[src/rtl/npu_requant_packer_if.sv]
// npu_requant_packer_if: input accumulator stream and packed int8 output stream.
interface npu_requant_packer_if #(
    parameter int AXI_WIDTH = 64
);
    logic [AXI_WIDTH-1:0] in_data;
    logic                 in_valid;
    logic                 in_ready;
    logic [AXI_WIDTH-1:0] out_data;
    logic                 out_valid;
    logic                 out_ready;
    logic                 out_last;

    modport master (
        output in_data, in_valid, out_ready,
        input  in_ready, out_data, out_valid, out_last
    );

    modport slave (
        input  in_data, in_valid, out_ready,
        output in_ready, out_data, out_valid, out_last
    );
endinterface

[src/rtl/npu_requant_packer.sv]
// npu_requant_packer: requantizes int32 accumulator lanes to int8 and packs
// each N-lane core row into a single output beat for write-back.
module npu_requant_packer #(
    parameter int N           = 8,
    parameter int ACC_WIDTH   = 32,
    parameter int AXI_WIDTH   = 64,
    parameter int SCALE_WIDTH = 16
) (
    input  logic                          clk,
    input  logic                          rst_n,
    input  logic                          i_start,
    input  logic [31:0]                   i_total_rows,
    input  logic signed [SCALE_WIDTH-1:0] i_cfg_scale,
    input  logic [4:0]                    i_cfg_shift,
    input  logic signed [7:0]             i_cfg_zero_point,
    input  logic                          i_cfg_relu_en,
    output logic                          o_busy,
    output logic                          o_done,
    npu_requant_packer_if.slave           bus
);
    localparam int LANES = AXI_WIDTH / ACC_WIDTH;
    localparam int BEATS = N / LANES;
    localparam int IDXW  = (BEATS > 1) ? $clog2(BEATS) : 1;
    localparam int PW    = ACC_WIDTH + SCALE_WIDTH;
    localparam int RW    = PW + 1;
    localparam logic [IDXW-1:0]      LAST_IDX = IDXW'(BEATS - 1);
    localparam logic signed [RW-1:0] SAT_HI   = RW'(127);
    localparam logic signed [RW-1:0] SAT_LO   = RW'(-128);

    typedef enum logic [1:0] {IDLE, RUN, DRAIN} state_t;

    state_t                        r_state, w_next;
    logic [31:0]                   r_total, r_rows_in, r_rows_out;
    logic signed [SCALE_WIDTH-1:0] r_scale;
    logic [4:0]                    r_shift;
    logic signed [7:0]             r_zp;
    logic                          r_relu;
    logic [IDXW-1:0]               r_beat_idx, r_s1_idx;
    logic                          r_s1_valid;
    logic signed [PW-1:0]          r_s1_prod [LANES];
    logic [N*8-1:0]                r_pack, w_row;
    logic [AXI_WIDTH-1:0]          r_out_data;
    logic                          r_out_valid, r_out_last, r_done;
    logic                          w_en, w_in_ready, w_accept, w_load, w_drain_ok;

    function automatic logic [7:0] requant(
        input logic signed [PW-1:0] p,
        input logic [4:0]           sh,
        input logic                 relu,
        input logic signed [7:0]    zp
    );
        logic signed [RW-1:0] r;
        r = RW'(p);
        if (sh != 5'd0)
            r = (r + (RW'(1) <<< (sh - 5'd1))) >>> sh;
        if (relu && r[RW-1])
            r = '0;
        r = r + RW'(zp);
        return (r > SAT_HI) ? 8'h7F : (r < SAT_LO) ? 8'h80 : r[7:0];
    endfunction

    // a stalled output beat freezes the whole pipeline and the input side
    assign w_en       = !(r_out_valid && !bus.out_ready);
    assign w_in_ready = (r_state == RUN) && w_en && (r_rows_in < r_total);
    assign w_accept   = w_in_ready && bus.in_valid;
    assign w_load     = w_en && r_s1_valid && (r_s1_idx == LAST_IDX);
    assign w_drain_ok = !r_s1_valid && !r_out_valid && (r_rows_out == r_total);

    always_comb begin
        w_next = r_state;
        if (r_state == IDLE && i_start)
            w_next = (i_total_rows == 32'd0) ? DRAIN : RUN;
        else if (r_state == RUN && r_rows_in == r_total)
            w_next = DRAIN;
        else if (r_state == DRAIN && w_drain_ok)
            w_next = IDLE;
    end

    // current S1 lanes merged into the partial row at their beat slot
    always_comb begin
        w_row = r_pack;
        for (int l = 0; l < LANES; l++)
            w_row[(int'(r_s1_idx) * LANES + l) * 8 +: 8] = requant(r_s1_prod[l], r_shift, r_relu, r_zp);
    end

    always_ff @(posedge clk) begin
        if (!rst_n) begin
            r_state     <= IDLE;
            r_total     <= '0;
            r_rows_in   <= '0;
            r_rows_out  <= '0;
            r_scale     <= '0;
            r_shift     <= '0;
            r_zp        <= '0;
            r_relu      <= 1'b0;
            r_beat_idx  <= '0;
            r_s1_idx    <= '0;
            r_s1_valid  <= 1'b0;
            for (int l = 0; l < LANES; l++)
                r_s1_prod[l] <= '0;
            r_pack      <= '0;
            r_out_data  <= '0;
            r_out_valid <= 1'b0;
            r_out_last  <= 1'b0;
            r_done      <= 1'b0;
        end else begin
            r_state <= w_next;
            r_done  <= (r_state == DRAIN) && w_drain_ok;
            if (r_state == IDLE && i_start) begin
                r_total    <= i_total_rows;
                r_scale    <= i_cfg_scale;
                r_shift    <= i_cfg_shift;
                r_zp       <= i_cfg_zero_point;
                r_relu     <= i_cfg_relu_en;
                r_rows_in  <= '0;
                r_rows_out <= '0;
                r_beat_idx <= '0;
            end
            if (w_accept) begin
                r_beat_idx <= (r_beat_idx == LAST_IDX) ? '0 : r_beat_idx + 1'b1;
                if (r_beat_idx == LAST_IDX)
                    r_rows_in <= r_rows_in + 32'd1;
            end
            if (w_en) begin
                r_s1_valid <= w_accept;
                if (w_accept) begin
                    r_s1_idx <= r_beat_idx;
                    for (int l = 0; l < LANES; l++)
                        r_s1_prod[l] <= PW'($signed(bus.in_data[l*ACC_WIDTH +: ACC_WIDTH])) * PW'(r_scale);
                end
            end
            if (w_en && r_s1_valid)
                r_pack <= w_row;
            if (r_out_valid && bus.out_ready) begin
                r_out_valid <= 1'b0;
                r_out_last  <= 1'b0;
            end
            if (w_load) begin
                r_out_data  <= AXI_WIDTH'(w_row);
                r_out_valid <= 1'b1;
                r_out_last  <= (r_rows_out + 32'd1 == r_total);
                r_rows_out  <= r_rows_out + 32'd1;
            end
        end
    end

    assign bus.in_ready  = w_in_ready;
    assign bus.out_data  = r_out_data;
    assign bus.out_valid = r_out_valid;
    assign bus.out_last  = r_out_last;
    assign o_busy        = (r_state != IDLE);
    assign o_done        = r_done;
endmodule

[src/flat_wrapper.sv]
// flat-port wrapper written by rule: the top's interface ports become plain ports
module npu_requant_packer_flat 
#(
    parameter int N           = 8,
    parameter int ACC_WIDTH   = 32,
    parameter int AXI_WIDTH   = 64,
    parameter int SCALE_WIDTH = 16
)
  (clk, rst_n, i_start, i_total_rows, i_cfg_scale, i_cfg_shift, i_cfg_zero_point, i_cfg_relu_en, o_busy, o_done, bus_in_data, bus_in_valid, bus_out_ready, bus_in_ready, bus_out_data, bus_out_valid, bus_out_last);
  npu_requant_packer_if #(.AXI_WIDTH(AXI_WIDTH)) bus_i ();
  input  logic clk;
  input  logic rst_n;
  input  logic i_start;
  input  logic [31:0] i_total_rows;
  input  logic signed [SCALE_WIDTH-1:0] i_cfg_scale;
  input  logic [4:0] i_cfg_shift;
  input  logic signed [7:0] i_cfg_zero_point;
  input  logic i_cfg_relu_en;
  output logic o_busy;
  output logic o_done;
  input wire logic [$bits(bus_i.in_data)-1:0] bus_in_data;
  input wire logic [$bits(bus_i.in_valid)-1:0] bus_in_valid;
  input wire logic [$bits(bus_i.out_ready)-1:0] bus_out_ready;
  output wire logic [$bits(bus_i.in_ready)-1:0] bus_in_ready;
  output wire logic [$bits(bus_i.out_data)-1:0] bus_out_data;
  output wire logic [$bits(bus_i.out_valid)-1:0] bus_out_valid;
  output wire logic [$bits(bus_i.out_last)-1:0] bus_out_last;
  assign bus_i.in_data = bus_in_data;
  assign bus_i.in_valid = bus_in_valid;
  assign bus_i.out_ready = bus_out_ready;
  assign bus_in_ready = bus_i.in_ready;
  assign bus_out_data = bus_i.out_data;
  assign bus_out_valid = bus_i.out_valid;
  assign bus_out_last = bus_i.out_last;
  npu_requant_packer #(.N(N), .ACC_WIDTH(ACC_WIDTH), .AXI_WIDTH(AXI_WIDTH), .SCALE_WIDTH(SCALE_WIDTH)) u_core (.clk(clk), .rst_n(rst_n), .i_start(i_start), .i_total_rows(i_total_rows), .i_cfg_scale(i_cfg_scale), .i_cfg_shift(i_cfg_shift), .i_cfg_zero_point(i_cfg_zero_point), .i_cfg_relu_en(i_cfg_relu_en), .o_busy(o_busy), .o_done(o_done), .bus(bus_i));
endmodule
[config.mk]
export PLATFORM = ihp-sg13g2
export DESIGN_NAME = npu_requant_packer_flat
export DESIGN_NICKNAME = d
export VERILOG_FILES = /design/src/rtl/npu_requant_packer_if.sv /design/src/rtl/npu_requant_packer.sv /design/src/flat_wrapper.sv
export SDC_FILE = /design/constraint.sdc
export NUM_CORES = 2
export LEC_CHECK = 0
export BUFFER_PORTS_ARGS = -buffer_cell sg13g2_buf_1
export CAP_MARGIN = 25
export CORE_MARGIN = 20
export CORE_UTILIZATION = 30
export DETAILED_ROUTE_END_ITERATION = 10
export GPL_TIMING_DRIVEN = 1
export PLACE_DENSITY = 0.41
export SYNTH_ARGS = -nofsm -noshare
export SYNTH_HDL_FRONTEND = slang
export SYNTH_SLANG_ARGS = --single-unit
[constraint.sdc]
create_clock -name clk -period 8.2 [get_ports clk]
set_input_delay 0.41 -clock clk [delete_from_list [all_inputs] [get_ports clk]]
set_output_delay 0.41 -clock clk [all_outputs]
set_load 0.05 [all_outputs]
[ihp-sg13g2_excerpts/config.mk]
# From ihp-sg13g2/config.mk (excerpt)
# The design's config.mk overrides what is set with ?=.
export DONT_USE_CELLS += \
sg13g2_lgcp_1 \
sg13g2_sighold \
sg13g2_slgcp_1 \
sg13g2_dfrbp_2
export IO_PLACER_V ?= Metal2
export IO_PLACER_H ?= Metal3
export CORE_MARGIN ?= 17.5
export PLACE_DENSITY ?= 0.65
export MIN_ROUTING_LAYER    ?= Metal2
export MAX_ROUTING_LAYER    ?= Metal5
[ihp-sg13g2_excerpts/tech.lef]
# From ihp-sg13g2/lef/sg13g2_tech.lef (excerpt)
LAYER Metal2
  TYPE ROUTING ;
  DIRECTION VERTICAL ;
  PITCH 0.48 ;
  WIDTH 0.20 ;
END Metal2
LAYER Metal3
  TYPE ROUTING ;
  DIRECTION HORIZONTAL ;
  PITCH 0.42 ;
  WIDTH 0.20 ;
END Metal3
LAYER Metal4
  TYPE ROUTING ;
  DIRECTION VERTICAL ;
  PITCH 0.48 ;
  WIDTH 0.20 ;
END Metal4
LAYER Metal5
  TYPE ROUTING ;
  DIRECTION HORIZONTAL ;
  PITCH 0.42 ;
  WIDTH 0.20 ;
END Metal5
# From ihp-sg13g2/lef/sg13g2_stdcell.lef (excerpt)
SITE CoreSite
  CLASS CORE ;
  SIZE 0.48 BY 3.78 ;
END CoreSite
[ihp-sg13g2_excerpts/setRC.tcl]
# From ihp-sg13g2/setRC.tcl (excerpt)
# Resistance in kohm and capacitance in pF, per um of wire. Final timing uses extracted values instead.
set_layer_rc -layer Metal2 -resistance 2.53519E-03 -capacitance 1.69121E-04
set_layer_rc -layer Metal3 -resistance 1.54329E-03 -capacitance 1.82832E-04
set_layer_rc -layer Metal4 -resistance 6.31424E-04 -capacitance 1.66454E-04
set_layer_rc -layer Metal5 -resistance 6.84051E-04 -capacitance 8.57431E-05
set_wire_rc -signal -resistance 2.07259E-03 -capacitance 1.73072E-04
set_wire_rc -clock -resistance 2.48603E-03 -capacitance 1.44812E-04
[ihp-sg13g2_excerpts/cells.lib]
/* Excerpt of the cell library that the flow read, with its values unchanged. It holds, for a
   selection of cell families, the type with the most total area after synthesis. Some cells of the
   worst setup path after layout are included. Some of that path's arcs have their delay table, in
   full. The other tables are samples, cut to their first index points. Everything else is left out.
   */
/* ihp-sg13g2/lib/sg13g2_stdcell_typ_1p20V_25C.lib */
library (sg13g2_stdcell_typ_1p20V_25C) {
  delay_model : table_lookup;
  capacitive_load_unit (1,pf);
  leakage_power_unit : "1pW";
  time_unit : "1ns";
  voltage_unit : "1V";
  nom_temperature : 25;
  nom_voltage : 1.2;
  operating_conditions (sg13g2_stdcell_typ_1p20V_25C) {
    process : 1;
    temperature : 25;
    voltage : 1.2;
  }
  power_lut_template (POWER_7x7ds1) {
    variable_1 : input_transition_time;
    variable_2 : total_output_net_capacitance;
  }
  lu_table_template (TIMING_DELAY_7x7ds1) {
    variable_1 : input_net_transition;
    variable_2 : total_output_net_capacitance;
  }
  cell (sg13g2_a21oi_1) {
    area : 9.072;
    pin (Y) {
      direction : "output";
      function : "!((A1*A2)+B1)";
      timing () {
        related_pin : "A1";
        timing_sense : negative_unate;
        timing_type : combinational;
        cell_fall (TIMING_DELAY_7x7ds1) {
          index_1 ("0.0186, 0.0966, 0.174, 0.3294, 0.6408, 1.263, 2.5074");
          index_2 ("0.001, 0.0234, 0.039, 0.0648, 0.108, 0.18, 0.3");
          values ( \
            "0.0394872, 0.134277, 0.198303, 0.303911, 0.480465, 0.77393, 1.26324", \
            "0.0686326, 0.176287, 0.240891, 0.346468, 0.522885, 0.816986, 1.30587", \
            "0.0868663, 0.213236, 0.281434, 0.38842, 0.564757, 0.85844, 1.34795", \
            "0.112125, 0.271752, 0.351187, 0.467424, 0.647851, 0.941855, 1.43065", \
            "0.147382, 0.359059, 0.459309, 0.598676, 0.801644, 1.10879, 1.59943", \
            "0.194549, 0.483526, 0.615471, 0.796653, 1.04631, 1.40214, 1.92879", \
            "0.256659, 0.649864, 0.832757, 1.07519, 1.40579, 1.85542, 2.48437" \
          );
        }
      }
    }
    pin (A1) {
      direction : "input";
      capacitance : 0.00301392;
      rise_capacitance : 0.00298592;
      fall_capacitance : 0.00304192;
    }
    pin (A2) {
      direction : "input";
      capacitance : 0.00304949;
      rise_capacitance : 0.00309582;
      fall_capacitance : 0.00300316;
    }
    pin (B1) {
      direction : "input";
      capacitance : 0.00287829;
      rise_capacitance : 0.0029488;
      fall_capacitance : 0.00280779;
    }
  }
  cell (sg13g2_buf_1) {
    area : 7.2576;
    pin (X) {
      direction : "output";
      function : "A";
      timing () {
        related_pin : "A";
        timing_sense : positive_unate;
        timing_type : combinational;
        cell_rise (TIMING_DELAY_7x7ds1) {
          index_1 ("0.0186, 0.0966, 0.174, 0.3294, 0.6408, 1.263, 2.5074");
          index_2 ("0.001, 0.0234, 0.039, 0.0648, 0.108, 0.18, 0.3");
          values ( \
            "0.0497009, 0.115315, 0.158891, 0.230819, 0.350969, 0.551218, 0.884669", \
            "0.0829743, 0.149228, 0.192875, 0.26469, 0.385024, 0.585176, 0.91895", \
            "0.103788, 0.170779, 0.214343, 0.286279, 0.406452, 0.606907, 0.940268", \
            "0.132908, 0.202704, 0.246186, 0.317797, 0.437829, 0.63809, 0.971759", \
            "0.172056, 0.249008, 0.292117, 0.363637, 0.483223, 0.683356, 1.01661", \
            "0.224761, 0.315172, 0.358203, 0.429152, 0.5489, 0.747993, 1.08054", \
            "0.295565, 0.406667, 0.45348, 0.525325, 0.64542, 0.845755, 1.1786" \
          );
        }
      }
    }
    pin (A) {
      direction : "input";
      capacitance : 0.00226339;
      rise_capacitance : 0.00229273;
      fall_capacitance : 0.00223405;
    }
  }
  cell (sg13g2_dfrbpq_1) {
    area : 48.9888;
    cell_leakage_power : 510.516;
    pin (Q) {
      direction : "output";
      function : "IQ";
    }
    pin (CLK) {
      direction : "input";
      capacitance : 0.00276968;
      rise_capacitance : 0.00296935;
      fall_capacitance : 0.00253673;
    }
    pin (D) {
      direction : "input";
      capacitance : 0.00141962;
      rise_capacitance : 0.00140953;
      fall_capacitance : 0.00142972;
    }
    pin (RESET_B) {
      direction : "input";
      capacitance : 0.00508666;
      rise_capacitance : 0.00509659;
      fall_capacitance : 0.00507838;
    }
    ff (IQ,IQN) {
      clear : "RESET_B'";
      clocked_on : "CLK";
      next_state : "D";
    }
  }
  cell (sg13g2_nand2_1) {
    area : 7.2576;
    cell_leakage_power : 81.2456;
    pin (Y) {
      direction : "output";
      function : "!(A*B)";
    }
    pin (A) {
      direction : "input";
      capacitance : 0.00288593;
      rise_capacitance : 0.00292764;
      fall_capacitance : 0.00284422;
    }
    pin (B) {
      direction : "input";
      capacitance : 0.00297812;
      rise_capacitance : 0.00309603;
      fall_capacitance : 0.0028602;
    }
  }
  cell (sg13g2_o21ai_1) {
    area : 9.072;
    cell_leakage_power : 126.64;
    pin (Y) {
      direction : "output";
      function : "!((A1+A2)*B1)";
    }
    pin (A1) {
      direction : "input";
      capacitance : 0.00337155;
      rise_capacitance : 0.00346418;
      fall_capacitance : 0.00327892;
    }
    pin (A2) {
      direction : "input";
      capacitance : 0.0033406;
      rise_capacitance : 0.00352754;
      fall_capacitance : 0.00315366;
    }
    pin (B1) {
      direction : "input";
      capacitance : 0.00320963;
      rise_capacitance : 0.00329962;
      fall_capacitance : 0.00311964;
    }
  }
  cell (sg13g2_xnor2_1) {
    area : 14.5152;
    cell_leakage_power : 194.767;
    pin (Y) {
      direction : "output";
      function : "!(A^B)";
      internal_power () {
        related_pin : "B";
        rise_power (POWER_7x7ds1) {
          index_1 ("0.0186, 0.0966");
          index_2 ("0.001, 0.0234, 0.039");
          values ( \
            "0.00795466, 0.0079216, 0.00774113", \
            "0.00761747, 0.00777512, 0.00773681" \
          );
        }
      }
    }
    pin (A) {
      direction : "input";
      capacitance : 0.00562179;
      rise_capacitance : 0.00565498;
      fall_capacitance : 0.0055886;
    }
    pin (B) {
      direction : "input";
      capacitance : 0.00508831;
      rise_capacitance : 0.00510961;
      fall_capacitance : 0.00506701;
    }
  }
}
* After elaboration in Yosys (flattened, before gate mapping) *
Memory sizes are Yosys's and may differ from the RTL's.
Index checks and enable logic that the tools add are counted.

operators by class
  add/subtract/negate cells = 11
  multiply operators = 2
  magnitude comparators = 5
  equal/unequal tests = 7
  shift-type cells = 7
  mux-type cells = 32
  bitwise operators = 3
  reduce and logical (&&, ||, !) cells = 27

operators by type and width
  cell                                                                               count
  49-bit 2-to-1 mux                                                                  4
  32-bit 2-to-1 mux                                                                  5
  64-bit bitwise mux                                                                 2
  8-bit by 33-bit variable shift with 64-bit output (first input constant)           2
  8-bit by 33-bit variable part select with 64-bit output                            2
  48-bit by 49-bit adder with 49-bit output                                          2
  49-bit by 8-bit adder with 49-bit output                                           2
  49-bit by 8-bit greater-than comparator with 1-bit output (second input constant)  2
  49-bit by 8-bit less-than comparator with 1-bit output (second input constant)     2
  49-bit by 5-bit >>> shifter with 49-bit output                                     2
  32-bit == test                                                                     3
  32-bit by 16-bit multiplier with 48-bit output                                     2
  48-bit 2-to-1 mux                                                                  2
  32-bit by 1-bit adder with 32-bit output (second input constant)                   2
  2-bit by 5-bit <<< shifter with 49-bit output (first input constant)               1
  32-bit negation with 33-bit output                                                 1
  6-bit negation with 33-bit output                                                  1
  32-bit zero test                                                                   1
  32-bit less-than comparator                                                        1
  8-bit 2-to-1 mux                                                                   4
  1-bit logical AND                                                                  14
  2-bit 2-to-1 mux                                                                   7
  1-bit 2-to-1 mux                                                                   8
  2-bit nonzero test                                                                 4
  other kinds (12)                                                                   18

storage, ports and cells
  register bits = 264
  memory bits (writable) = 96
  output and inout port bits = 69
  memories = 1

memory list
  name              words  width  rd ports  clocked after memory_dff  write ports  line                      source
  u_core.r_s1_prod  2      48     2         0                         2            npu_requant_packer.sv:40  logic signed [PW-1:0] r_s1_prod [LANES];

* Logic depth before layout (Yosys ltp) *
  word-level depth = 14
  gate-level depth with buffers = 60
  mapped depth without buffers = 41

* Least setup slack after synthesis *
Ideal clock, no wire load.

  kind = register -> register
  start = register u_core.r_shift[3]
  end = register u_core.r_out_data[56], in the netlist u_core.bus.out_data[56]
  setup time = 0.118 ns
  data arrival time = 5.961 ns
  required time = 8.082 ns
  path slack = 2.121 ns
  cell stages (with the launch flop) = 55
  buffers on the path = 13
  clock period less this slack = 6.079 ns
  cells stage by stage = dfrbpq_1 -> buf_16 -> nor3_2 -> buf_8 -> nand2_2 -> o21ai_1 -> a21oi_2 -> nor3_2 -> o21ai_1 -> a21o_1 -> a21o_1 -> a221oi_1 -> o21ai_1 -> o21ai_1 -> buf_8 -> nand4_1 -> buf_4 -> a21oi_2 -> [19 not listed] -> buf_4 -> a21oi_1 -> buf_4 -> nor2b_2 -> nor2_2 -> nand3b_1 -> a22oi_1 -> a21oi_2 -> xnor2_1 -> or4_1 -> or4_1 -> and2_2 -> buf_8 -> nor2_2 -> inv_4 -> o21ai_1 -> a21oi_2 -> nor2b_1

on the way
  word-level cells in the longest chain between the ends = 14

RTL lines
  what                                                     line                       source
  start: declaration                                       npu_requant_packer.sv:35   logic [4:0] r_shift;
  start signal: assignment                                 npu_requant_packer.sv:112  r_shift <= i_cfg_shift;
  5-bit by 1-bit subtractor with 5-bit output              npu_requant_packer.sv:55   r = (r + (RW'(1) <<< (sh - 5'd1))) >>> sh;
  2-bit by 5-bit <<< shifter with 49-bit output            npu_requant_packer.sv:55
  48-bit by 49-bit adder with 49-bit output                npu_requant_packer.sv:55
  49-bit by 5-bit >>> shifter with 49-bit output           npu_requant_packer.sv:55
  49-bit 2-to-1 mux                                        npu_requant_packer.sv:54   if (sh != 5'd0)
  1-bit logical AND                                        npu_requant_packer.sv:56   if (relu && r[RW-1])
  49-bit 2-to-1 mux                                        npu_requant_packer.sv:56
  49-bit by 8-bit adder with 49-bit output                 npu_requant_packer.sv:58   r = r + RW'(zp);
  49-bit by 8-bit less-than comparator with 1-bit output   npu_requant_packer.sv:59   return (r > SAT_HI) ? 8'h7F : (r < SAT_LO) ? 8'h80 : r[7:0];
  8-bit 2-to-1 mux (2 in a row)                            npu_requant_packer.sv:59
  8-bit by 33-bit variable part select with 64-bit output  npu_requant_packer.sv:83   w_row[(int'(r_s1_idx) * LANES + l) * 8 +: 8] = requant(r_s1_prod[l], r_shift, r_relu, r_zp);
  64-bit bitwise mux                                       npu_requant_packer.sv:83
  64-bit bitwise mux (*)                                   npu_requant_packer.sv:83
  end signal: assignment                                   npu_requant_packer.sv:139  r_out_data <= AXI_WIDTH'(w_row);
  end: declaration                                         npu_requant_packer.sv:42   logic [AXI_WIDTH-1:0] r_out_data;

Mark *: on every way between the ends. The rest lies on a longest branch, timed or not.
A chain may end at the register's enable or synchronous reset.

* Final worst setup path *
  start = register u_core.r_shift[2]
  end = register u_core.r_pack[28]

on the way
  word-level cells in the longest chain between the ends = 14

RTL lines
  what                                                     line                       source
  5-bit by 1-bit subtractor with 5-bit output              npu_requant_packer.sv:55
  2-bit by 5-bit <<< shifter with 49-bit output            npu_requant_packer.sv:55
  48-bit by 49-bit adder with 49-bit output                npu_requant_packer.sv:55
  49-bit by 5-bit >>> shifter with 49-bit output           npu_requant_packer.sv:55
  49-bit 2-to-1 mux                                        npu_requant_packer.sv:54
  1-bit logical AND                                        npu_requant_packer.sv:56
  49-bit 2-to-1 mux                                        npu_requant_packer.sv:56
  49-bit by 8-bit adder with 49-bit output                 npu_requant_packer.sv:58
  49-bit by 8-bit less-than comparator with 1-bit output   npu_requant_packer.sv:59
  8-bit 2-to-1 mux (2 in a row)                            npu_requant_packer.sv:59
  8-bit by 33-bit variable part select with 64-bit output  npu_requant_packer.sv:83
  64-bit bitwise mux                                       npu_requant_packer.sv:83
  64-bit bitwise mux (*)                                   npu_requant_packer.sv:83
  end signal: assignment                                   npu_requant_packer.sv:133  r_pack <= w_row;
  end: declaration                                         npu_requant_packer.sv:41   logic [N*8-1:0] r_pack, w_row;

Marks and branches as above.

* The excerpt's cells in the synthesized netlist *
instances and area
  cell              count   area of all instances (µm²)
  xnor2_1           1,754   25,459.7
  dfrbpq_1          344     16,852.1
  nand2_1           2,209   16,032.0
  o21ai_1           1,299   11,784.5
  a21oi_1           1,155   10,478.2
  buf_1             1,290   9,362.3
  other types (36)  6,115   64,775.7
  total             14,166  154,744.6

* Worst setup path after layout, arc by arc *
Loads are pin plus wire capacitance. Wire resistance can move a delay away from a plain table lookup.

launch
  kind = register -> register
  launch clock arrival = 0.3371 ns

arc by arc
  cell             pins      transitions   wire delay to the input (ns)  input slew (ns)  output load (pF)  cell delay (ns)  arrival at the output (ns)
  dfrbpq_1         CLK to Q  rise to rise  0.0000                        0.0340           0.0262            0.2367           0.5737
  buf_1            A to X    rise to rise  0.0004                        0.1121           0.0243            0.1559           0.7300
  buf_1            A to X    rise to rise  0.0002                        0.1055           0.0440            0.2088           0.9391
  inv_4            A to Y    rise to fall  0.0006                        0.1841           0.0155            0.0585           0.9981
  buf_1            A to X    fall to fall  0.0000                        0.0417           0.0492            0.1753           1.1734
  nor2_1           A to Y    fall to rise  0.0005                        0.1566           0.0142            0.1635           1.3374
  nand2_1          B to Y    rise to fall  0.0001                        0.1440           0.0422            0.2631           1.6006
  nor2_1           B to Y    fall to rise  0.0016                        0.2531           0.0297            0.3048           1.9070
  nor2_1           B to Y    rise to fall  0.0006                        0.2793           0.0036            0.0786           1.9862
  mux2_1           A1 to X   fall to fall  0.0000                        0.0595           0.0040            0.1238           2.1100
  a22oi_1          A2 to Y   fall to rise  0.0000                        0.0394           0.0044            0.0892           2.1992
  o21ai_1          A2 to Y   rise to fall  0.0000                        0.0876           0.0038            0.0730           2.2722
  [26 not listed]  n/a       n/a           n/a                           n/a              n/a               n/a              n/a
  nand4_1          D to Y    rise to fall  0.0001                        0.1028           0.0097            0.1804           6.4965
  nor4_1           D to Y    fall to rise  0.0002                        0.1470           0.0048            0.1544           6.6511
  and4_1           D to X    rise to rise  0.0000                        0.1523           0.0128            0.2264           6.8776
  nand4_1          C to Y    rise to fall  0.0003                        0.0758           0.0116            0.1837           7.0615
  nor3_1           B to Y    fall to rise  0.0002                        0.1690           0.0051            0.1505           7.2123
  nor2_1           B to Y    rise to fall  0.0001                        0.1151           0.0074            0.0693           7.2816
  a21oi_2          B1 to Y   fall to rise  0.0001                        0.0464           0.0076            0.0697           7.3514
  and2_1           B to X    rise to rise  0.0000                        0.0608           0.0197            0.1452           7.4966
  buf_1            A to X    rise to rise  0.0002                        0.0900           0.0112            0.1101           7.6070
  a21oi_1          A1 to Y   rise to fall  0.0000                        0.0552           0.0082            0.0853           7.6923
  buf_4            A to X    fall to fall  0.0001                        0.0698           0.0344            0.1097           7.8021
  a21oi_1          A1 to Y   fall to rise  0.0016                        0.0410           0.0044            0.0744           7.8782

end of the path
  data arrival time = 7.8782 ns
  required time = 8.3999 ns
  path slack = 0.5218 ns

==> impl_metrics.toml <==
[sta]
report.final.setup_viol = 0
final_hold_viol_count = 0
grt_setup_unrepaired = "false"
tightestPinTransition_ns = 0.822
drv_fanout = 0
skew_ns = 0.0367
fmaxAchievable_mhz = 130
period_share = 0.936
maxSlewHeadroom = 0.672
final_worst_setup_slack_ns = 0.522
fin_setup_tns_ns = 0
fin_crit_ns = 7.68
timing.final.max_slew_violations = 0

[global_routing]
globalRoute.totalOverflow = 0
number_of_antenna_violations_at_the_first_check_in_global_routing = 32
grt_pass1_wl_um = 674000
largest_net_degree_at_the_start_of_global_routing = 9
groute.usage.overall = 0.101
first_global_vias = 89400

[finish]
num_antenna_cells = 0
multiInputGateArea_mm2 = 0.120
seqCellArea_mm2 = 0.0169
num-fill-cells = 36400
share_of_cells_above_drive_strength_1 = 0.0161
final_area_mm2 = 0.154
fin_nets = 14200
count_of_placed_standard_cells_in_the_final_layout_fillers_left_out = 14100
fin_util = 0.300
synthToLayoutAreaGrowth_pct = -0.501

[power]
internal_power_uw = 5910
max-vdd-ir-drop_v = 0.00509
switchingPower_uw = 4960
power.combinational.fraction = 0.613
seq_power_share = 0.235
reported_leakage_power_uw = 22.7
power_density_over_cell_area_mw_per_mm2 = 70.7
pwr-share-clk = 0.152
power_switching_share = 0.455

[setup_path]
largest_delay_share_family_worst_path = "simple AND/OR/NAND/NOR gates"
timing.critical_path.from_type = "register"
arrival_ns = 7.88
criticalPathCategory = "reg -> reg"
required_ns = 8.40
worst-path-max-fanout = 7
critical_path.endpoint_type = "register"
highest_cell_delay_on_the_worst_timing_path_ns = 0.42
path_buf_inv = 14
critical_path.most_common_cell = "buf_1"
timing.critical_path.slowest_stage_cell = "a221oi_1"

[die]
core_area_mm2 = 0.513
initial_utilization = 0.302
die_w_um = 758
well_tap_count = 0
pin_count = 200
rows = 189
die_span_in_y_um = 758
die-area_mm2 = 0.575

[place]
place_ws_ns = 0.312
dpl.cell_count = 14000
placement.io_buffers = 199
dpl.hpwl_um = 404000
gp_congestion = 0.541
postPlaceCellArea_mm2 = 0.151

[yosys]
syn_avg_cell_area_um2 = 10.9
synth-seq-cells = 344
yosysWarnings = 1
synth_cells = 14200
post_synthesis_cell_area_mm2 = 0.155
yosys.cell_types.count = 42
synth_seq_area_share = 0.109
ys.flop_type = "dfrbpq_1"

[outcome]
outcome = "finished clean"

[cts]
clk_latency_ns = 0.34
cts-root-to-sink-buffers = 3
cts_hold_repair.buffers = 0
cts_htree_levels = 3
cts_made_buffers = 53
path_clk_slew_ns = 0.03
cts_tree = "built"
clock_tree.root_cell = "buf_16"
clock-sinks = 344

[drt]
route.detailed.wl_per_inst_um = 33.2
route.final.wire_length_um = 469000
via_count = 90700
detail-route-antenna-nets = 0
detail_route.drc_violations = 0
drt-vias-per-instance = 6.42
initialDrtViolationCount = 5154
drt_first_pass_iters = 5

[hold_path]
worstHoldPathType = "in -> reg"

[job]
cap_violations = 0
## cells in the mapped netlist, types with 244 or more instances
cell	instances	area, um2
xnor2_1	1754	25500
o21ai_1	1299	11800
a22oi_1	244	2650
a21oi_1	1155	10500
nand2b_1	308	2790
buf_2	272	2470
nor2b_1	263	2390
nand3_1	300	2720
a21o_1	255	3240
xor2_1	562	8160
inv_1	355	1930
and2_1	451	4090
nand2_1	2209	16000
or2_1	343	3110
dfrbpq_1	344	16900
nor2_1	1204	8740
buf_1	1290	9360
## power by group through the flow
stage / clock (uW) / combinational [uW] / sequential [uW]
6_report: 1660 / 6670 / 2560
3_3_place_gp: 0 / 6730 / 2580
3_5_place_dp: 0 / 6700 / 2580
5_1_grt: 1740 / 7460 / 2570
4_1_cts: 1670 / 6720 / 2560
2_1_floorplan: 0 / 5190 / 2440
## sequential cells by signal, indices dropped and copies added, names as in the netlist
name and count:
u_core.r_s1_valid 1, u_core.bus.out_last 1, u_core.r_shift 5, u_core.r_total 32, u_core.o_done 1, u_core.r_rows_in 32, u_core.r_beat_idx 2, u_core.bus.out_valid 1
u_core.r_relu 1, u_core.r_pack 48, u_core.bus.out_data 64, u_core.r_state 2, u_core.r_scale 16, u_core.r_s1_prod 96, u_core.r_s1_idx 2, u_core.r_zp 8
u_core.r_rows_out 32
## timing repair
item / 4_1_cts / 5_1_grt
setup buffers: 0 / 33
gates resized for setup: 0 / 15
setup endpoints to repair: 0 / 60
## placed cells by master (no fill, tap or decap), drive strengths merged
master	count
nor3	248
nand2	2217
nand3	300
nand4	185
or2	343
nor2b	273
nand3b	61
xnor2	1754
and3	87
and2	452
nor4	124
o21ai	1299
or4	28
a221oi	187
buf	1413
a21oi	1182
a22oi	244
nand2b	311
xor2	562
nor2	1212
a21o	255
and4	49
or3	55
mux4	55
inv	365
mux2	173
tiehi	344
dfrbpq	344
## per-stage QoR
step	power, uW	hold WS (ns)
6_report	10900	0.251
5_1_grt	11800	0.114
4_1_cts	11000	0.129
3_5_place_dp	9290	0.285
3_3_place_gp	9310	0.283
2_1_floorplan	7630	0.272
## per-layer routing
metal,part of all wire,vias up,wire length (um),GRT usage
Metal2,0.48,42200,224000,0.224
Metal5,0.0030,-,1410,0.000742
Metal4,0.042,85,19500,0.00405
Metal3,0.48,2183,224000,0.178
Metal1,-,46200,-,-
## layout make-up
type,count,area share
clock buffers,58,0.0169
inverters,362,0.0130
repair buffers,1355,0.0658
clock inverters,3,0.000130
flip-flops and latches,344,0.109
tie cells,344,0.0162
multi-input cells,11700,0.778
## path summary, 6_finish.rpt
kind,slack [ns],end,startpoint,cells past startpoint
worst max-delay path,0.52,u_core.r_pack[28],u_core.r_shift[2],49
worst min-delay path,0.25,u_core.r_zp[1],i_cfg_zero_point[1],3
worst max register to register,0.52,u_core.r_pack[28],u_core.r_shift[2],49
worst min register to register,0.29,u_core.bus.out_data[59],u_core.bus.out_data[59],2
## kinds of logic after synthesis
kind of cell	share of synthesized area
AOI/OAI and AO/OA	0.202
xor gates and xnor gates	0.217
DFF	0.109
muxes	0.0338
other	0.0000469
and+or+nand+nor	0.321
buffers and inverters	0.117
## worst register-to-register path, delay by kind of cell (launching register included)
kind	cells	stage delay (ns)
muxes	1	0.12
DFF	1	0.24
buffers and inverters	14	1.89
and+or+nand+nor	21	3.33
AOI/OAI and AO/OA	13	2.02
(Power assumes the default switching activity.)
